This design was run with modified .lib files in place of the original ASAP7 PDK's. Gate delays, capacitances and power were changed (see the excerpt below), so these are not the results of the original ASAP7. The PDK's .lef, .gds and wire RC files are unchanged.

$ cat config.mk
export PLATFORM = asap7
export DESIGN_NAME = lotr_rst_seq
export DESIGN_NICKNAME = d
export VERILOG_FILES = /design/src/rtl/lotr_pkg.sv /design/src/rtl/lotr_rst_sync.sv /design/src/rtl/lotr_rst_seq.sv
export SDC_FILE = /design/constraint.sdc
export NUM_CORES = 1
export LEC_CHECK = 0
export BUFFER_PORTS_ARGS = -buffer_cell BUFx4_ASAP7_75t_R
export CORE_UTILIZATION = 43
export CORNER = TC
export CTS_BUF_LIST = BUFx4_ASAP7_75t_R BUFx8_ASAP7_75t_R BUFx16f_ASAP7_75t_R
export CTS_CLUSTER_SIZE = 30
export DETAILED_ROUTE_END_ITERATION = 8
export GPL_TIMING_DRIVEN = 0
export SLEW_MARGIN = 20
export SYNTH_ARGS = -nofsm -noshare
export SYNTH_HDL_FRONTEND = slang
export SYNTH_SLANG_ARGS = --single-unit
export TC_NLDM_LIB_FILES = /design/modified/asap7sc7p5t_AO_RVT_TT_nldm_211120.lib /design/modified/asap7sc7p5t_INVBUF_RVT_TT_nldm_220122.lib /design/modified/asap7sc7p5t_OA_RVT_TT_nldm_211120.lib /design/modified/asap7sc7p5t_SIMPLE_RVT_TT_nldm_211120.lib /design/modified/asap7sc7p5t_SEQ_RVT_TT_nldm_220123.lib
$ cat constraint.sdc
# times in ps, capacitances in fF
create_clock -name QClk -period 750 [get_ports QClk]
set_input_delay 0 -clock QClk [delete_from_list [all_inputs] [get_ports QClk]]
set_output_delay 0 -clock QClk [all_outputs]
set_load 0.5 [all_outputs]
$ cat src/rtl/lotr_pkg.sv
// Shared LOTR fabric definitions: reset sequencer state encoding and its
// default parameter values.
package lotr_pkg;

    typedef enum logic [2:0] {
        RESET   = 3'd0,
        HOLD    = 3'd1,
        RELEASE = 3'd2,
        RUN     = 3'd3,
        END     = 3'd4
    } t_rst_seq_state;

    localparam int unsigned LOTR_RST_NUM_CORES   = 4;
    localparam int unsigned LOTR_RST_HOLD_CYCLES = 8;
    localparam int unsigned LOTR_RST_STAGGER     = 2;
    localparam int unsigned LOTR_RST_TIMEOUT     = 1000;
    localparam int unsigned LOTR_RST_CNT_W       = 16;

endpackage

$ cat src/rtl/lotr_rst_sync.sv
// Two-flop reset synchroniser: asserts asynchronously, deasserts on the
// second clk edge after rst_n rises.
//   clk        : destination clock
//   rst_n      : raw asynchronous active-low reset
//   rst_sync_n : synchronised active-low reset
module lotr_rst_sync (
    input  logic clk,
    input  logic rst_n,
    output logic rst_sync_n
);

    logic meta;

    always_ff @(posedge clk or negedge rst_n) begin
        if (!rst_n) begin
            meta       <= 1'b0;
            rst_sync_n <= 1'b0;
        end else begin
            meta       <= 1'b1;
            rst_sync_n <= meta;
        end
    end

endmodule

$ cat src/rtl/lotr_rst_seq.sv
// Reset sequencer and run watchdog for the LOTR core array. Holds all cores
// in reset for HOLD_CYCLES, releases them STAGGER cycles apart, then watches
// for all-done or a cycle timeout and reports sticky status.
//   QClk          : clock
//   RstQnnnL      : asynchronous active-low reset
//   SwRstReqQnnnH : software re-sequence request (level)
//   CoreDoneQnnnH : per-core done
//   CoreRstQnnnH  : per-core reset (active-high)
//   RunQnnnH      : all cores released and running
//   DoneQnnnH     : sticky all-done
//   TimeoutQnnnH  : sticky watchdog expiry
//   StateQnnnH    : current sequencer state
module lotr_rst_seq
    import lotr_pkg::*;
#(
    parameter int unsigned NUM_CORES   = LOTR_RST_NUM_CORES,
    parameter int unsigned HOLD_CYCLES = LOTR_RST_HOLD_CYCLES,
    parameter int unsigned STAGGER     = LOTR_RST_STAGGER,
    parameter int unsigned TIMEOUT     = LOTR_RST_TIMEOUT,
    parameter int unsigned CNT_W       = LOTR_RST_CNT_W
) (
    input  logic                 QClk,
    input  logic                 RstQnnnL,
    input  logic                 SwRstReqQnnnH,
    input  logic [NUM_CORES-1:0] CoreDoneQnnnH,
    output logic [NUM_CORES-1:0] CoreRstQnnnH,
    output logic                 RunQnnnH,
    output logic                 DoneQnnnH,
    output logic                 TimeoutQnnnH,
    output logic [2:0]           StateQnnnH
);

    localparam logic [CNT_W-1:0] CNT_MAX    = '1;
    localparam logic [CNT_W-1:0] HOLD_LAST  = CNT_W'(HOLD_CYCLES - 1);
    localparam logic [CNT_W-1:0] REL_LAST   = CNT_W'(STAGGER * (NUM_CORES - 1));
    localparam bit               WDOG_EN    = (TIMEOUT != 0);
    localparam logic [CNT_W-1:0] TO_LAST    = WDOG_EN ? CNT_W'(TIMEOUT - 1) : '0;
    localparam bit               DIRECT_RUN = (STAGGER == 0) || (NUM_CORES == 1);

    logic                 rst_sync_n;
    t_rst_seq_state       state;
    logic [CNT_W-1:0]     cnt;
    logic [CNT_W-1:0]     cnt_inc_c;
    logic [NUM_CORES-1:0] rel_rst_c;
    logic                 all_done_c;

    lotr_rst_sync u_sync (
        .clk        (QClk),
        .rst_n      (RstQnnnL),
        .rst_sync_n (rst_sync_n)
    );

    // Shared phase counter increments without wrapping.
    assign cnt_inc_c  = (cnt == CNT_MAX) ? cnt : cnt + CNT_W'(1);
    assign all_done_c = &CoreDoneQnnnH;
    assign StateQnnnH = state;

    // Core i stays in reset until the phase count reaches STAGGER*i.
    always_comb begin
        rel_rst_c = '1;
        for (int i = 0; i < int'(NUM_CORES); i++) begin
            rel_rst_c[i] = (cnt_inc_c < CNT_W'(STAGGER * unsigned'(i)));
        end
    end

    // Sequencer FSM with registered outputs; software request overrides all.
    always_ff @(posedge QClk or negedge rst_sync_n) begin
        if (!rst_sync_n) begin
            state        <= RESET;
            cnt          <= '0;
            CoreRstQnnnH <= '1;
            RunQnnnH     <= 1'b0;
            DoneQnnnH    <= 1'b0;
            TimeoutQnnnH <= 1'b0;
        end else if (SwRstReqQnnnH) begin
            state        <= RESET;
            cnt          <= '0;
            CoreRstQnnnH <= '1;
            RunQnnnH     <= 1'b0;
            DoneQnnnH    <= 1'b0;
            TimeoutQnnnH <= 1'b0;
        end else begin
            case (state)
                RESET: begin
                    state <= HOLD;
                    cnt   <= '0;
                end
                HOLD: begin
                    if (cnt == HOLD_LAST) begin
                        cnt <= '0;
                        if (DIRECT_RUN) begin
                            state        <= RUN;
                            CoreRstQnnnH <= '0;
                            RunQnnnH     <= 1'b1;
                        end else begin
                            state        <= RELEASE;
                            CoreRstQnnnH <= ~NUM_CORES'(1);
                        end
                    end else begin
                        cnt <= cnt_inc_c;
                    end
                end
                RELEASE: begin
                    if (cnt_inc_c >= REL_LAST) begin
                        state        <= RUN;
                        cnt          <= '0;
                        CoreRstQnnnH <= '0;
                        RunQnnnH     <= 1'b1;
                    end else begin
                        cnt          <= cnt_inc_c;
                        CoreRstQnnnH <= rel_rst_c;
                    end
                end
                RUN: begin
                    // Done takes precedence over a coincident timeout.
                    if (all_done_c) begin
                        state        <= END;
                        CoreRstQnnnH <= '1;
                        RunQnnnH     <= 1'b0;
                        DoneQnnnH    <= 1'b1;
                    end else if (WDOG_EN && (cnt == TO_LAST)) begin
                        state        <= END;
                        CoreRstQnnnH <= '1;
                        RunQnnnH     <= 1'b0;
                        TimeoutQnnnH <= 1'b1;
                    end else begin
                        cnt <= cnt_inc_c;
                    end
                end
                END: begin
                    state <= END;
                end
                default: begin
                    state        <= RESET;
                    cnt          <= '0;
                    CoreRstQnnnH <= '1;
                    RunQnnnH     <= 1'b0;
                end
            endcase
        end
    end

endmodule
$ cat asap7_excerpts/config.mk
# Some lines of asap7/config.mk
# A value set with ?= is a default, which the design's own settings replace.
export DONT_USE_CELLS          = *x1p*_ASAP7* *xp*_ASAP7*
export DONT_USE_CELLS          += SDF* ICG*
export PLACE_DENSITY ?= 0.60
export MIN_ROUTING_LAYER       ?= M2
export MIN_CLK_ROUTING_LAYER   ?= M4
export MAX_ROUTING_LAYER       ?= M7
$ cat asap7_excerpts/tech.lef
# Some lines of asap7/lef/asap7_tech_1x_201209.lef
LAYER M2
  TYPE ROUTING ;
  DIRECTION HORIZONTAL ;
  WIDTH 0.018 ;
  PITCH 0.045 0.036 ;
END M2
LAYER M3
  TYPE ROUTING ;
  DIRECTION VERTICAL ;
  PITCH 0.036 ;
  WIDTH 0.018 ;
END M3
LAYER M4
  TYPE ROUTING ;
  DIRECTION HORIZONTAL ;
  PITCH 0.048 ;
  WIDTH 0.024 ;
END M4
LAYER M5
  TYPE ROUTING ;
  DIRECTION VERTICAL ;
  PITCH 0.048 ;
  WIDTH 0.024 ;
END M5
LAYER M6
  TYPE ROUTING ;
  DIRECTION HORIZONTAL ;
  PITCH 0.064 ;
  WIDTH 0.032 ;
END M6
LAYER M7
  TYPE ROUTING ;
  DIRECTION VERTICAL ;
  PITCH 0.064 ;
  WIDTH 0.032 ;
  TYPE ROUTING ;
  DIRECTION VERTICAL ;
END M7
# Some lines of asap7/lef/asap7sc7p5t_28_R_1x_220121a.lef
SITE asap7sc7p5t
  CLASS CORE ;
  SIZE 0.054 BY 0.270 ;
END asap7sc7p5t
$ cat asap7_excerpts/setRC.tcl
# Some lines of asap7/setRC.tcl
# Resistance in kohm and capacitance in fF, per um of wire. Final timing uses extracted values instead.
set_layer_rc -layer M2 -resistance 4.62311E-02 -capacitance 1.84542E-01
set_layer_rc -layer M3 -resistance 3.63251E-02 -capacitance 1.53955E-01
set_layer_rc -layer M4 -resistance 2.03083E-02 -capacitance 1.89434E-01
set_layer_rc -layer M5 -resistance 1.93005E-02 -capacitance 1.71593E-01
set_layer_rc -layer M6 -resistance 1.18619E-02 -capacitance 1.76146E-01
set_layer_rc -layer M7 -resistance 1.25311E-02 -capacitance 1.47030E-01
set_wire_rc -signal -resistance 3.23151E-02 -capacitance 1.73323E-01
set_wire_rc -clock -resistance 5.13971E-02 -capacitance 1.44549E-01
$ cat asap7_excerpts/modified/cells.lib
/* Modified .lib (not the original ASAP7 values) */
/* An excerpt, not the whole library; the values are the modified ones that the flow read. It holds,
   for a selection of cell families, the type with the most instances after synthesis of run 1. It
   also covers part of the worst setup path after synthesis of run 1. Delay tables are given for
   some arcs of that path, cut to the rows and columns near its slews and loads. Where several
   tables fit an arc's edges, the slowest sets its delay; tables that set no delay on this path are
   left out. The other tables are samples, cut to their first index points. Units and nominal
   conditions, the same in each file, are given once. Other cells, attributes and tables are
   omitted. */
/* /design/modified/asap7sc7p5t_AO_RVT_TT_nldm_211120.lib (modified) */
library (asap7sc7p5t_AO_RVT_TT_nldm_211120) {
  delay_model : table_lookup;
  capacitive_load_unit (1,ff);
  leakage_power_unit : "1pW";
  time_unit : "1ps";
  voltage_unit : "1V";
  nom_voltage : 0.7;
  lu_table_template (delay_template_7x7_x1) {
    variable_1 : input_net_transition;
    variable_2 : total_output_net_capacitance;
  }
  cell (AO21x1_ASAP7_75t_R) {
    area : 0.08748;
    leakage_power () {
      value : 174.72;
    }
    pin (Y) {
      direction : output;
      function : "(A1 * A2) + (B)";
    }
    pin (A1) {
      direction : input;
      capacitance : 0.67279;
    }
    pin (A2) {
      direction : input;
      capacitance : 0.689724;
    }
    pin (B) {
      direction : input;
      capacitance : 0.690592;
    }
  }
  cell (AOI22x1_ASAP7_75t_R) {
    area : 0.1458;
    pin (Y) {
      direction : output;
      function : "(!A1 * !B1) + (!A1 * !B2) + (!A2 * !B1) + (!A2 * !B2)";
      timing () {
        related_pin : "A2";
        timing_sense : negative_unate;
        timing_type : combinational;
        when : "(A1 * !B1 * B2)";
        cell_rise (delay_template_7x7_x1) {
          index_1 ("5, 10, 20");
          index_2 ("1.44, 2.88");
          values ( \
            "13.0356, 18.238", \
            "14.3803, 19.5703", \
            "17.1975, 22.4415" \
          );
        }
      }
    }
    pin (A1) {
      direction : input;
      capacitance : 1.29621;
    }
    pin (A2) {
      direction : input;
      capacitance : 1.45862;
    }
    pin (B1) {
      direction : input;
      capacitance : 1.18272;
    }
    pin (B2) {
      direction : input;
      capacitance : 1.35683;
    }
  }
}
/* /design/modified/asap7sc7p5t_INVBUF_RVT_TT_nldm_220122.lib (modified) */
library (asap7sc7p5t_INVBUF_RVT_TT_nldm_211120) {
  lu_table_template (delay_template_7x7_x1) {
    variable_1 : input_net_transition;
    variable_2 : total_output_net_capacitance;
  }
  cell (BUFx12f_ASAP7_75t_R) {
    area : 0.26244;
    pin (Y) {
      direction : output;
      function : "A";
      timing () {
        related_pin : "A";
        timing_sense : positive_unate;
        timing_type : combinational;
        cell_rise (delay_template_7x7_x1) {
          index_1 ("20, 40");
          index_2 ("5.76, 11.52");
          values ( \
            "20.7998, 23.4506", \
            "25.8139, 28.5335" \
          );
        }
      }
    }
    pin (A) {
      direction : input;
      capacitance : 2.88174;
    }
  }
  cell (BUFx2_ASAP7_75t_R) {
    area : 0.0729;
    leakage_power () {
      value : 248.295;
    }
    pin (Y) {
      direction : output;
      function : "A";
    }
    pin (A) {
      direction : input;
      capacitance : 0.657163;
    }
  }
  cell (INVx1_ASAP7_75t_R) {
    area : 0.04374;
    leakage_power () {
      value : 74.6918;
    }
    pin (Y) {
      direction : output;
      function : "!A";
      timing () {
        related_pin : "A";
        timing_sense : negative_unate;
        timing_type : combinational;
        cell_rise (delay_template_7x7_x1) {
          index_1 ("5, 10");
          index_2 ("0.72, 1.44");
          values ( \
            "6.21643, 8.85712", \
            "7.82942, 10.4543" \
          );
        }
      }
    }
    pin (A) {
      direction : input;
      capacitance : 0.855501;
    }
  }
}
/* /design/modified/asap7sc7p5t_OA_RVT_TT_nldm_211120.lib (modified) */
library (asap7sc7p5t_OA_RVT_TT_nldm_211120) {
  lu_table_template (delay_template_7x7_x1) {
    variable_1 : input_net_transition;
    variable_2 : total_output_net_capacitance;
  }
  power_lut_template (power_template_7x7_x1) {
    variable_1 : input_transition_time;
    variable_2 : total_output_net_capacitance;
  }
  cell (OA21x2_ASAP7_75t_R) {
    area : 0.10206;
    leakage_power () {
      value : 197.382;
    }
    pin (Y) {
      direction : output;
      function : "(A1 * B) + (A2 * B)";
      timing () {
        related_pin : "A2";
        timing_sense : positive_unate;
        timing_type : combinational;
        cell_rise (delay_template_7x7_x1) {
          index_1 ("5, 10, 20");
          index_2 ("1.44, 2.88");
          values ( \
            "24.9962, 29.4768", \
            "26.7899, 31.2719", \
            "30.5994, 35.1225" \
          );
        }
      }
      internal_power () {
        related_pin : "B";
        when : "(!A1 * A2)";
        rise_power (power_template_7x7_x1) {
          index_1 ("5, 10, 20");
          index_2 ("1.44, 2.88");
          values ( \
            "0.21454, 0.224908", \
            "0.209966, 0.220021", \
            "0.204798, 0.209452" \
          );
        }
      }
    }
    pin (A1) {
      direction : input;
      capacitance : 0.809839;
    }
    pin (A2) {
      direction : input;
      capacitance : 0.853941;
    }
    pin (B) {
      direction : input;
      capacitance : 0.836075;
    }
  }
}
/* /design/modified/asap7sc7p5t_SIMPLE_RVT_TT_nldm_211120.lib (modified) */
library (asap7sc7p5t_SIMPLE_RVT_TT_nldm_211120) {
  lu_table_template (delay_template_7x7_x1) {
    variable_1 : input_net_transition;
    variable_2 : total_output_net_capacitance;
  }
  power_lut_template (power_template_7x7_x1) {
    variable_1 : input_transition_time;
    variable_2 : total_output_net_capacitance;
  }
  cell (AND4x1_ASAP7_75t_R) {
    area : 0.10206;
    leakage_power () {
      value : 159.381;
    }
    pin (Y) {
      direction : output;
      function : "(A * B * C * D)";
      internal_power () {
        related_pin : "D";
        rise_power (power_template_7x7_x1) {
          index_1 ("5, 10");
          index_2 ("0.72, 1.44");
          values ( \
            "0.14441, 0.149523", \
            "0.139847, 0.144818" \
          );
        }
      }
    }
    pin (A) {
      direction : input;
      capacitance : 0.737329;
    }
    pin (B) {
      direction : input;
      capacitance : 0.685126;
    }
    pin (C) {
      direction : input;
      capacitance : 0.681137;
    }
    pin (D) {
      direction : input;
      capacitance : 0.704046;
    }
  }
  cell (AND5x2_ASAP7_75t_R) {
    area : 0.2916;
    pin (Y) {
      direction : output;
      function : "(A * B * C * D * E)";
      timing () {
        related_pin : "C";
        timing_sense : positive_unate;
        timing_type : combinational;
        cell_rise (delay_template_7x7_x1) {
          index_1 ("20, 40");
          index_2 ("5.76, 11.52, 23.04");
          values ( \
            "40.4476, 50.8172, 69.5889", \
            "43.4712, 53.8398, 72.6156" \
          );
        }
      }
    }
    pin (A) {
      direction : input;
      capacitance : 1.23679;
    }
    pin (B) {
      direction : input;
      capacitance : 1.17672;
    }
    pin (C) {
      direction : input;
      capacitance : 1.21249;
    }
    pin (D) {
      direction : input;
      capacitance : 1.17505;
    }
    pin (E) {
      direction : input;
      capacitance : 1.15932;
    }
  }
  cell (NAND2x1_ASAP7_75t_R) {
    area : 0.08748;
    leakage_power () {
      value : 166.049;
    }
    pin (Y) {
      direction : output;
      function : "(!A) + (!B)";
      timing () {
        related_pin : "A";
        timing_sense : negative_unate;
        timing_type : combinational;
        cell_rise (delay_template_7x7_x1) {
          index_1 ("5, 10, 20");
          index_2 ("0.72, 1.44");
          values ( \
            "12.8676, 16.5432", \
            "14.9947, 18.791", \
            "19.5309, 23.2556" \
          );
        }
      }
    }
    pin (A) {
      direction : input;
      capacitance : 1.25753;
    }
    pin (B) {
      direction : input;
      capacitance : 1.25772;
    }
  }
  cell (NOR2x1_ASAP7_75t_R) {
    area : 0.08748;
    leakage_power () {
      value : 149.354;
    }
    pin (Y) {
      direction : output;
      function : "(!A * !B)";
      timing () {
        related_pin : "A";
        timing_sense : negative_unate;
        timing_type : combinational;
        cell_rise (delay_template_7x7_x1) {
          index_1 ("5, 10");
          index_2 ("0.72, 1.44");
          values ( \
            "12.5348, 16.324", \
            "14.5655, 18.3847" \
          );
        }
      }
    }
    pin (A) {
      direction : input;
      capacitance : 1.46199;
    }
    pin (B) {
      direction : input;
      capacitance : 1.48508;
    }
  }
  cell (OR3x1_ASAP7_75t_R) {
    area : 0.08748;
    leakage_power () {
      value : 152.131;
    }
    pin (Y) {
      direction : output;
      function : "(A) + (B) + (C)";
      timing () {
        related_pin : "B";
        timing_sense : positive_unate;
        timing_type : combinational;
        cell_fall (delay_template_7x7_x1) {
          index_1 ("5, 10, 20");
          index_2 ("1.44, 2.88");
          values ( \
            "26.6851, 31.7744", \
            "27.6543, 32.7608", \
            "29.7158, 34.8193" \
          );
        }
      }
    }
    pin (A) {
      direction : input;
      capacitance : 0.810367;
    }
    pin (B) {
      direction : input;
      capacitance : 0.757695;
    }
    pin (C) {
      direction : input;
      capacitance : 0.758087;
    }
  }
  cell (OR4x2_ASAP7_75t_R) {
    area : 0.11664;
    pin (Y) {
      direction : output;
      function : "(A) + (B) + (C) + (D)";
      timing () {
        related_pin : "C";
        timing_sense : positive_unate;
        timing_type : combinational;
        cell_fall (delay_template_7x7_x1) {
          index_1 ("10, 20");
          index_2 ("5.76, 11.52, 23.04");
          values ( \
            "49.8424, 60.1563, 77.9375", \
            "51.5733, 61.89, 79.6726" \
          );
        }
      }
    }
    pin (A) {
      direction : input;
      capacitance : 0.814125;
    }
    pin (B) {
      direction : input;
      capacitance : 0.75566;
    }
    pin (C) {
      direction : input;
      capacitance : 0.751204;
    }
    pin (D) {
      direction : input;
      capacitance : 0.775061;
    }
  }
  cell (TIEHIx1_ASAP7_75t_R) {
    area : 0.04374;
    leakage_power () {
      value : 1.17496;
    }
    pin (H) {
      direction : output;
      function : "1";
    }
  }
  cell (XNOR2x2_ASAP7_75t_R) {
    area : 0.16038;
    leakage_power () {
      value : 331.152;
    }
    pin (Y) {
      direction : output;
      function : "(A * B) + (!A * !B)";
      timing () {
        related_pin : "A";
        timing_sense : positive_unate;
        timing_type : combinational;
        when : "B";
        cell_rise (delay_template_7x7_x1) {
          index_1 ("5, 10");
          index_2 ("1.44, 2.88");
          values ( \
            "33.7396, 39.4337", \
            "35.5185, 41.2118" \
          );
        }
      }
    }
    pin (A) {
      direction : input;
      capacitance : 1.06019;
    }
    pin (B) {
      direction : input;
      capacitance : 1.02498;
    }
  }
}
/* /design/modified/asap7sc7p5t_SEQ_RVT_TT_nldm_220123.lib (modified) */
library (asap7sc7p5t_SEQ_RVT_TT_nldm_220123) {
  lu_table_template (delay_template_7x7) {
    variable_1 : input_net_transition;
    variable_2 : total_output_net_capacitance;
  }
  power_lut_template (passive_power_template_7x1) {
    variable_1 : input_transition_time;
  }
  cell (DFFASRHQNx1_ASAP7_75t_R) {
    area : 0.37908;
    leakage_power () {
      value : 311.639;
    }
    pin (QN) {
      direction : output;
      function : "IQN";
      timing () {
        related_pin : "CLK";
        timing_sense : non_unate;
        timing_type : rising_edge;
        cell_fall (delay_template_7x7) {
          index_1 ("5, 10");
          index_2 ("2.88, 5.76");
          values ( \
            "96.119, 115.323", \
            "98.5919, 117.796" \
          );
        }
      }
    }
    pin (CLK) {
      direction : input;
      capacitance : 0.564737;
      internal_power () {
        when : "(!D * !RESETN * !SETN * !QN)";
        rise_power (passive_power_template_7x1) {
          index_1 ("5, 10");
          values ( \
            "0.467274, 0.462189" \
          );
        }
      }
    }
    pin (D) {
      direction : input;
      capacitance : 0.685248;
    }
    pin (RESETN) {
      direction : input;
      capacitance : 0.902544;
    }
    pin (SETN) {
      direction : input;
      capacitance : 1.31693;
    }
    ff (IQN,IQNN) {
      clear : "!SETN";
      clocked_on : "CLK";
      next_state : "!D";
      preset : "!RESETN";
    }
  }
}
Results with the modified .lib:
# Word level (Yosys, flattened, before mapping)
# Index checks and enable logic that the tools add are counted.
# totals
output_inout_bits	10
in_bits	7
regBits	28
# classes
add_sub_neg	1
reduce_logical	13
magnitude_cmp	4
n_mux	31
eq_ne	16
# op_table
operator	n
two-way mux 16 bit	6
case mux 16 bit (4 select lines)	1
< comparator 16 x 3 -> 1 bit, second input constant	2
two-way mux 4 bit	5
adder 16 x 1 -> 16 bit, second input constant	1
equality test 16 x 10 -> 1 bit, second input constant	1
equality test 16 bit, second input constant	1
equality test 16 x 3 -> 1 bit, second input constant	1
greater-or-equal comparator 16 x 3 -> 1 bit, second input constant	1
< comparator 16 x 2 -> 1 bit, second input constant	1
case mux 4 bit (4 select lines)	1
two-way mux 3 bit	5
case mux 3 bit (5 select lines)	1
AND reduction 3 bit	5
!= test 3 bit, second input constant	4
two-way mux 1 bit	11
equality test 3 x 2 -> 1 bit, second input constant	2
nonzero test 2 bit	3
!= test 2 x 1 -> 1 bit, second input constant	2
!= test 2 bit, second input constant	2
!= test 4 bit, second input constant	1
AND reduction 4 bit	1
equality test 3 x 1 -> 1 bit, second input constant	1
equality test 3 bit, second input constant	1
5 further kinds	5

# Depth between registers and ports, before layout
# Gate-level depths: netlist of run 1.
# logic_depth
word_depth	6
depth_mapped	10

# Hierarchy
# Synthesis of run 1 repeated with hierarchy kept, for this count alone.
# unflattened
cells_unflattened	247
hier_area_um2	33.286
# by_module_without_submodules
module	cells_per_inst	seq_area_each_um2	instances	area_per_inst_um2
lotr_rst_seq	242	9.856	1	32.368
lotr_rst_sync	5	0.758	1	0.919

# Worst setup path before layout of run 1
# No wires, ideal clock.
# synth_path
path_kind	register to register
start	register cnt[4]
end	register cnt[0]
arrival_time_ps	418.5
path_stages_with_launch	10
synth_period_minus_slack_ps	448.4
slack_ps	301.6
setup_ps	29.9
t_required_ps	720.1
path_cell_list	DFFASRHQNx1 -> OR5x1 -> BUFx6f -> OR4x2 -> BUFx6f -> OR3x1 -> AOI22x1 -> AND5x2 -> BUFx12f -> OA21x2
# synth_between
elab_chain_cells	6
word_cells_on_any_way	14
cone_classes	1 x add/sub; 1 x order compare; 4 x eq/ne; 7 x mux; 1 x reduce/logical
# synth_lines
element	line	rtl
start: declaration	lotr_rst_seq.sv:42	logic [CNT_W-1:0] cnt;
start signal: assignment	lotr_rst_seq.sv:100	cnt <= cnt_inc_c;
start signal: assignment	lotr_rst_seq.sv:110	cnt <= cnt_inc_c;
start signal: assignment	lotr_rst_seq.sv:127	cnt <= cnt_inc_c;
adder 16 x 1 -> 16 bit / equality test 16 bit (equally long branches)	lotr_rst_seq.sv:54	assign cnt_inc_c = (cnt == CNT_MAX) ? cnt : cnt + CNT_W'(1);
two-way mux 16 bit	lotr_rst_seq.sv:54	
greater-or-equal comparator 16 x 3 -> 1 bit / two-way mux 16 bit (equally long branches)	lotr_rst_seq.sv:104, lotr_rst_seq.sv:121	
two-way mux 16 bit, on equally long branches	lotr_rst_seq.sv:104, lotr_rst_seq.sv:116	
case mux 16 bit (4 select lines)	lotr_rst_seq.sv:83	case (state)
two-way mux 16 bit	lotr_rst_seq.sv:75	end else if (SwRstReqQnnnH) begin
# Several ways; a longest one is shown, not always the timed one. The select of a mux whose other input is x is not followed.
# A chain may end at the register's enable or synchronous reset.

# Worst setup path in the final report of run 1
# layout_path
start	register cnt[4]
end	register cnt[12]
# Same word-level chain as after synthesis.

# The excerpt's cells in the synthesized netlist of run 1
# synth_cells_by_type
lib_cell	n	area_um2
DFFASRHQNx1	28	10.614
OA21x2	21	2.143
INVx1	21	0.919
OR3x1	17	1.487
AND4x1	15	1.531
BUFx2	13	0.948
NOR2x1	12	1.050
NAND2x1	9	0.787
XNOR2x2	6	0.962
AO21x1	5	0.437
AOI22x1	3	0.437
AND5x2	1	0.292
BUFx12f	1	0.262
OR4x2	1	0.117
TIEHIx1	1	0.044
types not in the excerpt (22)	78	9.171
total	232	31.201

# Worst setup path after synthesis of run 1, arc by arc
# No wires, ideal clock.
# synth_path_start
path_kind	register to register
launch_clk_at_ps	0.0
# synth_path_arcs
lib_cell	arc	edges	in_slew_ps	load_fF	arc_delay_ps
DFFASRHQNx1	CLK->QN	rise->fall	0.0	5.54	111.4
OR5x1	E->Y	fall->fall	78.7	1.48	52.6
BUFx6f	A->Y	fall->fall	19.4	6.00	24.1
OR4x2	C->Y	fall->fall	12.0	6.95	52.3
BUFx6f	A->Y	fall->fall	31.4	11.05	31.4
OR3x1	B->Y	fall->fall	18.2	2.15	31.9
AOI22x1	A2->Y	fall->rise	18.8	1.92	18.6
AND5x2	C->Y	rise->rise	26.8	7.60	44.8
BUFx12f	A->Y	rise->rise	33.8	9.06	25.8
OA21x2	A2->Y	rise->rise	13.1	0.69	25.6
# synth_path_end
arrival_time_ps	418.5
t_required_ps	720.1
slack_ps	301.6

Results with the modified .lib:
==> results of run 1 <==
## layer usage
| layer | vias up | global-route usage, % | part of all wire [%] |
|---|---|---|---|
| M4 | 19 | 1.51 | 5.7 |
| M3 | 97 | 15.5 | 51 |
| M5 | 0 | 1.45 | 2.2 |
| M2 | 1399 | 16.7 | 41 |
| M1 | 919 | - | - |
| M6 | 0 | 0 | 0 |
| M7 | - | 0 | 0 |
## logic make-up after synthesis
kind of cell	Yosys count
AOI/OAI and AO/OA	61
xor gates and xnor gates	8
buffers and inverters	41
DFF	28
other	1
and+or+nand+nor	93
## through the flow
stage          util, %  cell area, um2  instances  hold slack, ps
2_1_floorplan        -            32.4        260           -30.3
3_3_place_gp      50.5            35.9        338           -11.7
3_5_place_dp      51.0            36.2        340           -11.7
4_1_cts           52.2            37.0        351            1.35
5_1_grt           52.2            37.0        351            3.11
6_report          52.2            37.0        351           0.941
## power by group through the flow
stage	logic, mW	registers [mW]	clock network [mW]
3_5_place_dp	0.0744	0.0639	0
6_report	0.0756	0.0619	0.0274
4_1_cts	0.0756	0.0620	0.0276
2_1_floorplan	0.0609	0.0636	0
5_1_grt	0.0783	0.0621	0.0285
3_3_place_gp	0.0736	0.0638	0
## sequential cells by signal, indices dropped and copies added (netlist names)
name	flops
TimeoutQnnnH	1
cnt	16
DoneQnnnH	1
u_sync.rst_sync_n	1
CoreRstQnnnH	4
StateQnnnH	3
RunQnnnH	1
u_sync.meta	1
## final timing paths
kind,end,depth (start not counted),slack [ps]
max in group asynchronous,CoreRstQnnnH[0],2,599
setup reg to reg,cnt[12],9,259
hold / removal,DoneQnnnH,4,0.9
min in group asynchronous,u_sync.rst_sync_n,7,14
setup / recovery,cnt[12],9,259
hold reg to reg,cnt[2],1,64
## what timing repair did
action,in CTS,in global routing
resized for setup,0,0
endpoints found under the hold margin,7,0
hold buffers,8,0
## cells in the mapped netlist (all sizes together), types with 2 or more instances
| cell type | instances | area, um2 |
|---|---|---|
| AND5 | 5 | 0.758 |
| AND2 | 7 | 0.612 |
| XOR2 | 2 | 0.321 |
| OR5 | 2 | 0.233 |
| AOI22 | 3 | 0.437 |
| AO31 | 2 | 0.467 |
| OR3 | 17 | 1.49 |
| DFFASRHQN | 28 | 10.6 |
| INV | 21 | 0.919 |
| NOR2 | 12 | 1.05 |
| AND3 | 2 | 0.175 |
| OR2 | 9 | 0.816 |
| AO21 | 5 | 0.437 |
| NAND2 | 9 | 0.787 |
| OAI21 | 12 | 1.40 |
| XNOR2 | 6 | 0.962 |
| AND4 | 15 | 1.53 |
| OA21 | 21 | 2.14 |
| OR4 | 12 | 1.24 |
| BUF | 20 | 1.94 |
| OA211 | 9 | 1.05 |
| NOR3 | 3 | 0.481 |
| AOI21 | 3 | 0.350 |
## critical path: stages (launching register included)
cell	delay, ps
DFFASRHQNx1	134
OR5x1	55
BUFx6f	25
OR4x2	54
BUFx6f	33
OR3x1	33
AOI22x1	22
AND5x2	49
BUFx12f	29
OA21x2	28
## cell type report
type / count / area share (%)
flip-flops and latches: 28 / 28.7
clock buffers: 3 / 0.826
plain buffers: 20 / 5.23
repair buffers: 26 / 6.77
inverters: 21 / 2.48
multi-input cells: 162 / 47.7
tie cells: 29 / 3.42
well taps: 62 / 4.88
==> metrics.cfg, run 1 <==
[status]
outcome=finished, final reports clean

[route]
drtAntennaViolNets=0
viasPerCell=6.93
dr_wl_m3_um=329
drc_errors=0
detail_route.wl_per_cell_um=1.84
drt_iter0_drc=27
wl_m4_um=37
wl_um=645
route.layer.m2.wl_um=263
vias=2434
drt_pass1_iterations=3

[pwr]
p_leak_nw=50.2
p_seq_share_pct=37.6
peakVddDrop_uv=1270
p_per_area_nw_per_um2=4450
p_switching_mw=0.0543
netSwitchingFraction_pct=33.0
p_int_mw=0.110
power_mw=0.165
comb_power_share_pct=45.8
clkPwrFrac_pct=16.6

[critical_path]
worstPathRequired_ps=788
cp-end-kind=register
cp-startpoint=cnt[4]
cp-start-kind=register
crit_arrival_ps=529
critical_path_class=register to register
crit_fanout=10
r2r-start=cnt[4]

[grt]
grt_max_degree=15
grt_pass1_vias=2178
grt_overflow=0
grt_util_all_layers_pct=7.28
grt_pass1_wl_mm=1.04

[final_layout]
drive_gt1_share_pct=37.7
register_area_um2=10.6
multi_input_area_um2=17.7
mostFrequentLayoutCell=TIEHIx1
final_nets=298
fill_cells=407
area_growth_pct=18.7
antenna_cells=0
layout_common_cells=TIEHIx1, DFFASRHQNx1, INVx1, BUFx2, OA21x2

[placed_design]
io_buffers=16
post-place-ws_ps=268
gp_congestion=0.537
place_hpwl_um=487

[synthesis]
synth_flop_cell=DFFASRHQNx1
synth_comb_area_leader=simple AND/OR/NAND/NOR gates
avgSynthCellArea_um2=0.134
ys.warnings.count=1
async_flop_share_pct=100
syn_inst=232
yosys.cell_types.count=37
synthAdderAreaFrac_pct=0
synth-simple-area-share_pct=29.4
synth_xor_area_share_pct=4.11
synth_seq_cells=28
synth-compound-area-share_pct=23.2
ys_seq_area_share_pct=34.0
synth_area_um2=31.2

[sta]
setup_viol=0
tns_ps=0
min_period_ps=491
worst_slack_ps=259
slew_headroom_pct=66.2
fin_crit_sh_pct=65.5
finalHoldViolations=0
fmax_mhz=2040
slew_viol_final=0
skew_ps=4.15
worst_pin_slew_ps=108
rsz0062_at_grt=no

[clocking]
htree_levels=1
numCtsBuffers=3
cts-root-buf=BUFx4
clk_pin_slew_ps=34
cts_tree=done
cts.path.max_buffers=2
clk_latency_ps=60
cts_setup_buffers=0
cts_sinks=28

[worst_hold_path]
hold_class=input port to register
min_from=CoreDoneQnnnH[2]

[die]
die_h_um=10.5
rows=31
initial_utilization_pct=44.0
pin_count=17
core_area_um2=71.0
die_area_um2=111
chipWidth_um=10.5

[flow_run]
drv_cap=0

No activity file was read; power rests on OpenSTA's default activity.
==> run 2, diff against run 1 <==
==> constraint.sdc (replaced) <==
# times in ps, capacitances in fF
create_clock -name QClk -period 425 [get_ports QClk]
set_input_delay 0 -clock QClk [delete_from_list [all_inputs] [get_ports QClk]]
set_output_delay 0 -clock QClk [all_outputs]
set_load 0.5 [all_outputs]
Results with the modified .lib:
==> run 2 against run 1 <==
Against the previous run:
- power is 97% higher
- clock power is 130% higher
- wire length is 5.7% higher
- first-iteration DRC count is 30% higher
- clock skew is 0.073 ps higher
- the flow now finishes with violations (hold timing, setup timing)
- maximum frequency is 11% higher
- largest power group unchanged
- sequential share of layout area is 2.3 points lower
- largest cell class unchanged
- critical path type unchanged
- cell area is 8.8% higher
==> metrics.cfg, run 2 (same netlist as run 1, synthesis figures left out) <==
[clocking]
clk_latency_ps=60
cts-root-buf=BUFx4
clk_pin_slew_ps=35
cts_tree=done
cts_sinks=28
htree_levels=1
cts.path.max_buffers=2
numCtsBuffers=3

[pwr]
peakVddDrop_uv=2190
p_int_mw=0.223
p_per_area_nw_per_um2=8050
p_switching_mw=0.101
clkPwrFrac_pct=19.1
netSwitchingFraction_pct=31.2
comb_power_share_pct=47.2
power_mw=0.324
p_leak_nw=64.1
p_seq_share_pct=33.7

[placed_design]
post-place-ws_ps=-49.2
io_buffers=16
placed_cells=340
place_hpwl_um=489
gp_congestion=0.538
dpl-instance-area_um2=36.2

[critical_path]
crit_fanout=6
cp-start-kind=register
cp-end-kind=register
critical_path_class=register to register
crit_arrival_ps=477
worstPathRequired_ps=460

[die]
die_area_um2=111
die_h_um=10.5
pin_count=17
initial_utilization_pct=44.0
core_area_um2=71.0
rows=31
chipWidth_um=10.5

[final_layout]
largest_reg_flops=16
final_nets=324
final_cells=378
top_register=cnt
antenna_cells=0
fill_cells=395
area_growth_pct=29.2
fin_area_um2=40.3
layout_common_cells=TIEHIx1, DFFASRHQNx1, BUFx3, INVx1, OA21x2
drive_gt1_share_pct=44.3
mostFrequentLayoutCell=TIEHIx1

[sta]
fin_crit_sh_pct=104
fmax_mhz=2260
worst_pin_slew_ps=94.9
skew_ps=4.22
setup_viol=14
whs_ps=-0.00909
min_period_ps=442
rsz0062_at_grt=yes
worst_slack_ps=-17.3
slew_viol_final=0
finalHoldViolations=1
slew_headroom_pct=70.3

[grt]
grt_overflow=0
grt_max_degree=16
grt_pass1_wl_mm=1.08
grt_util_all_layers_pct=7.51
grt_pass1_vias=2281

[route]
drt_pass1_iterations=2
vias=2508
detail_route.wl_per_cell_um=1.80
drtAntennaViolNets=0
viasPerCell=6.63
drc_errors=0
drt_iter0_drc=35
wl_um=682

[status]
outcome=complete, but fails checks
violations=hold timing, setup timing

[worst_hold_path]
hold_class=input port to register

[flow_run]
drv_cap=0

[run 2: per-layer routing]
| metal | track usage, % | up-vias | wire, um |
|---|---|---|---|
| M5 | 1.30 | 0 | 11 |
| M7 | 0 | - | 0 |
| M6 | 0 | 0 | 0 |
| M2 | 17.5 | 1438 | 279 |
| M3 | 16.2 | 83 | 358 |
| M4 | 1.07 | 16 | 33 |
| M1 | - | 971 | - |
[run 2: timing repair]
item / in CTS / in global routing
hold buffers: 8 / 0
resized for setup: 8 / 4
setup buffers: 14 / 13
cloned: 1 / 0
endpoints found under the setup margin: 20 / 17
hold endpoints to repair: 8 / 0
pin swaps: 11 / 8
[run 2: final timing paths]
check,to,slack (ps),depth (start not counted),start
setup reg to reg,StateQnnnH[0],-17,8,cnt[1]
max in group asynchronous,CoreRstQnnnH[0],275,2,u_sync.rst_sync_n
hold reg to reg,cnt[2],63,1,u_sync.rst_sync_n
hold / removal,DoneQnnnH,-0.009,4,CoreDoneQnnnH[2]
setup / recovery,StateQnnnH[0],-17,8,cnt[1]
min in group asynchronous,u_sync.rst_sync_n,15,7,RstQnnnL
[run 2: worst max-delay path, cell delays in order, from the launching register on]
cell	delay [ps]
DFFASRHQNx1	88
BUFx5	33
OR5x1	52
OR4x2	55
OA221x2	54
OA211x2	52
AND5x2	33
BUFx6f	29
OAI21x1	16
[run 2: cell type report]
cell class	count	area [um2]	area share, %
plain buffers	18	1.76	4.38
clock buffers	4	0.481	1.19
inverters	21	0.919	2.28
multi-input cells	162	18.0	44.6
flip-flops and latches	28	10.6	26.3
well taps	62	1.81	4.49
tie cells	29	1.27	3.15
repair buffers	54	5.48	13.6
[run 2: power groups by stage]
stage | clock, mW | sequential, mW | combinational [mW]
2_1_floorplan | 0 | 0.112 | 0.108
3_3_place_gp | 0 | 0.113 | 0.130
3_5_place_dp | 0 | 0.113 | 0.132
4_1_cts | 0.0623 | 0.109 | 0.151
5_1_grt | 0.0643 | 0.110 | 0.159
6_report | 0.0621 | 0.109 | 0.153
[run 2: metrics by stage]
stage | util [%] | TNS (ps)
floorplan | - | -200
global placement | 50.5 | -761
detailed placement | 51.0 | -740
CTS | 54.9 | -305
global route | 56.8 | -251
finish | 56.8 | -134
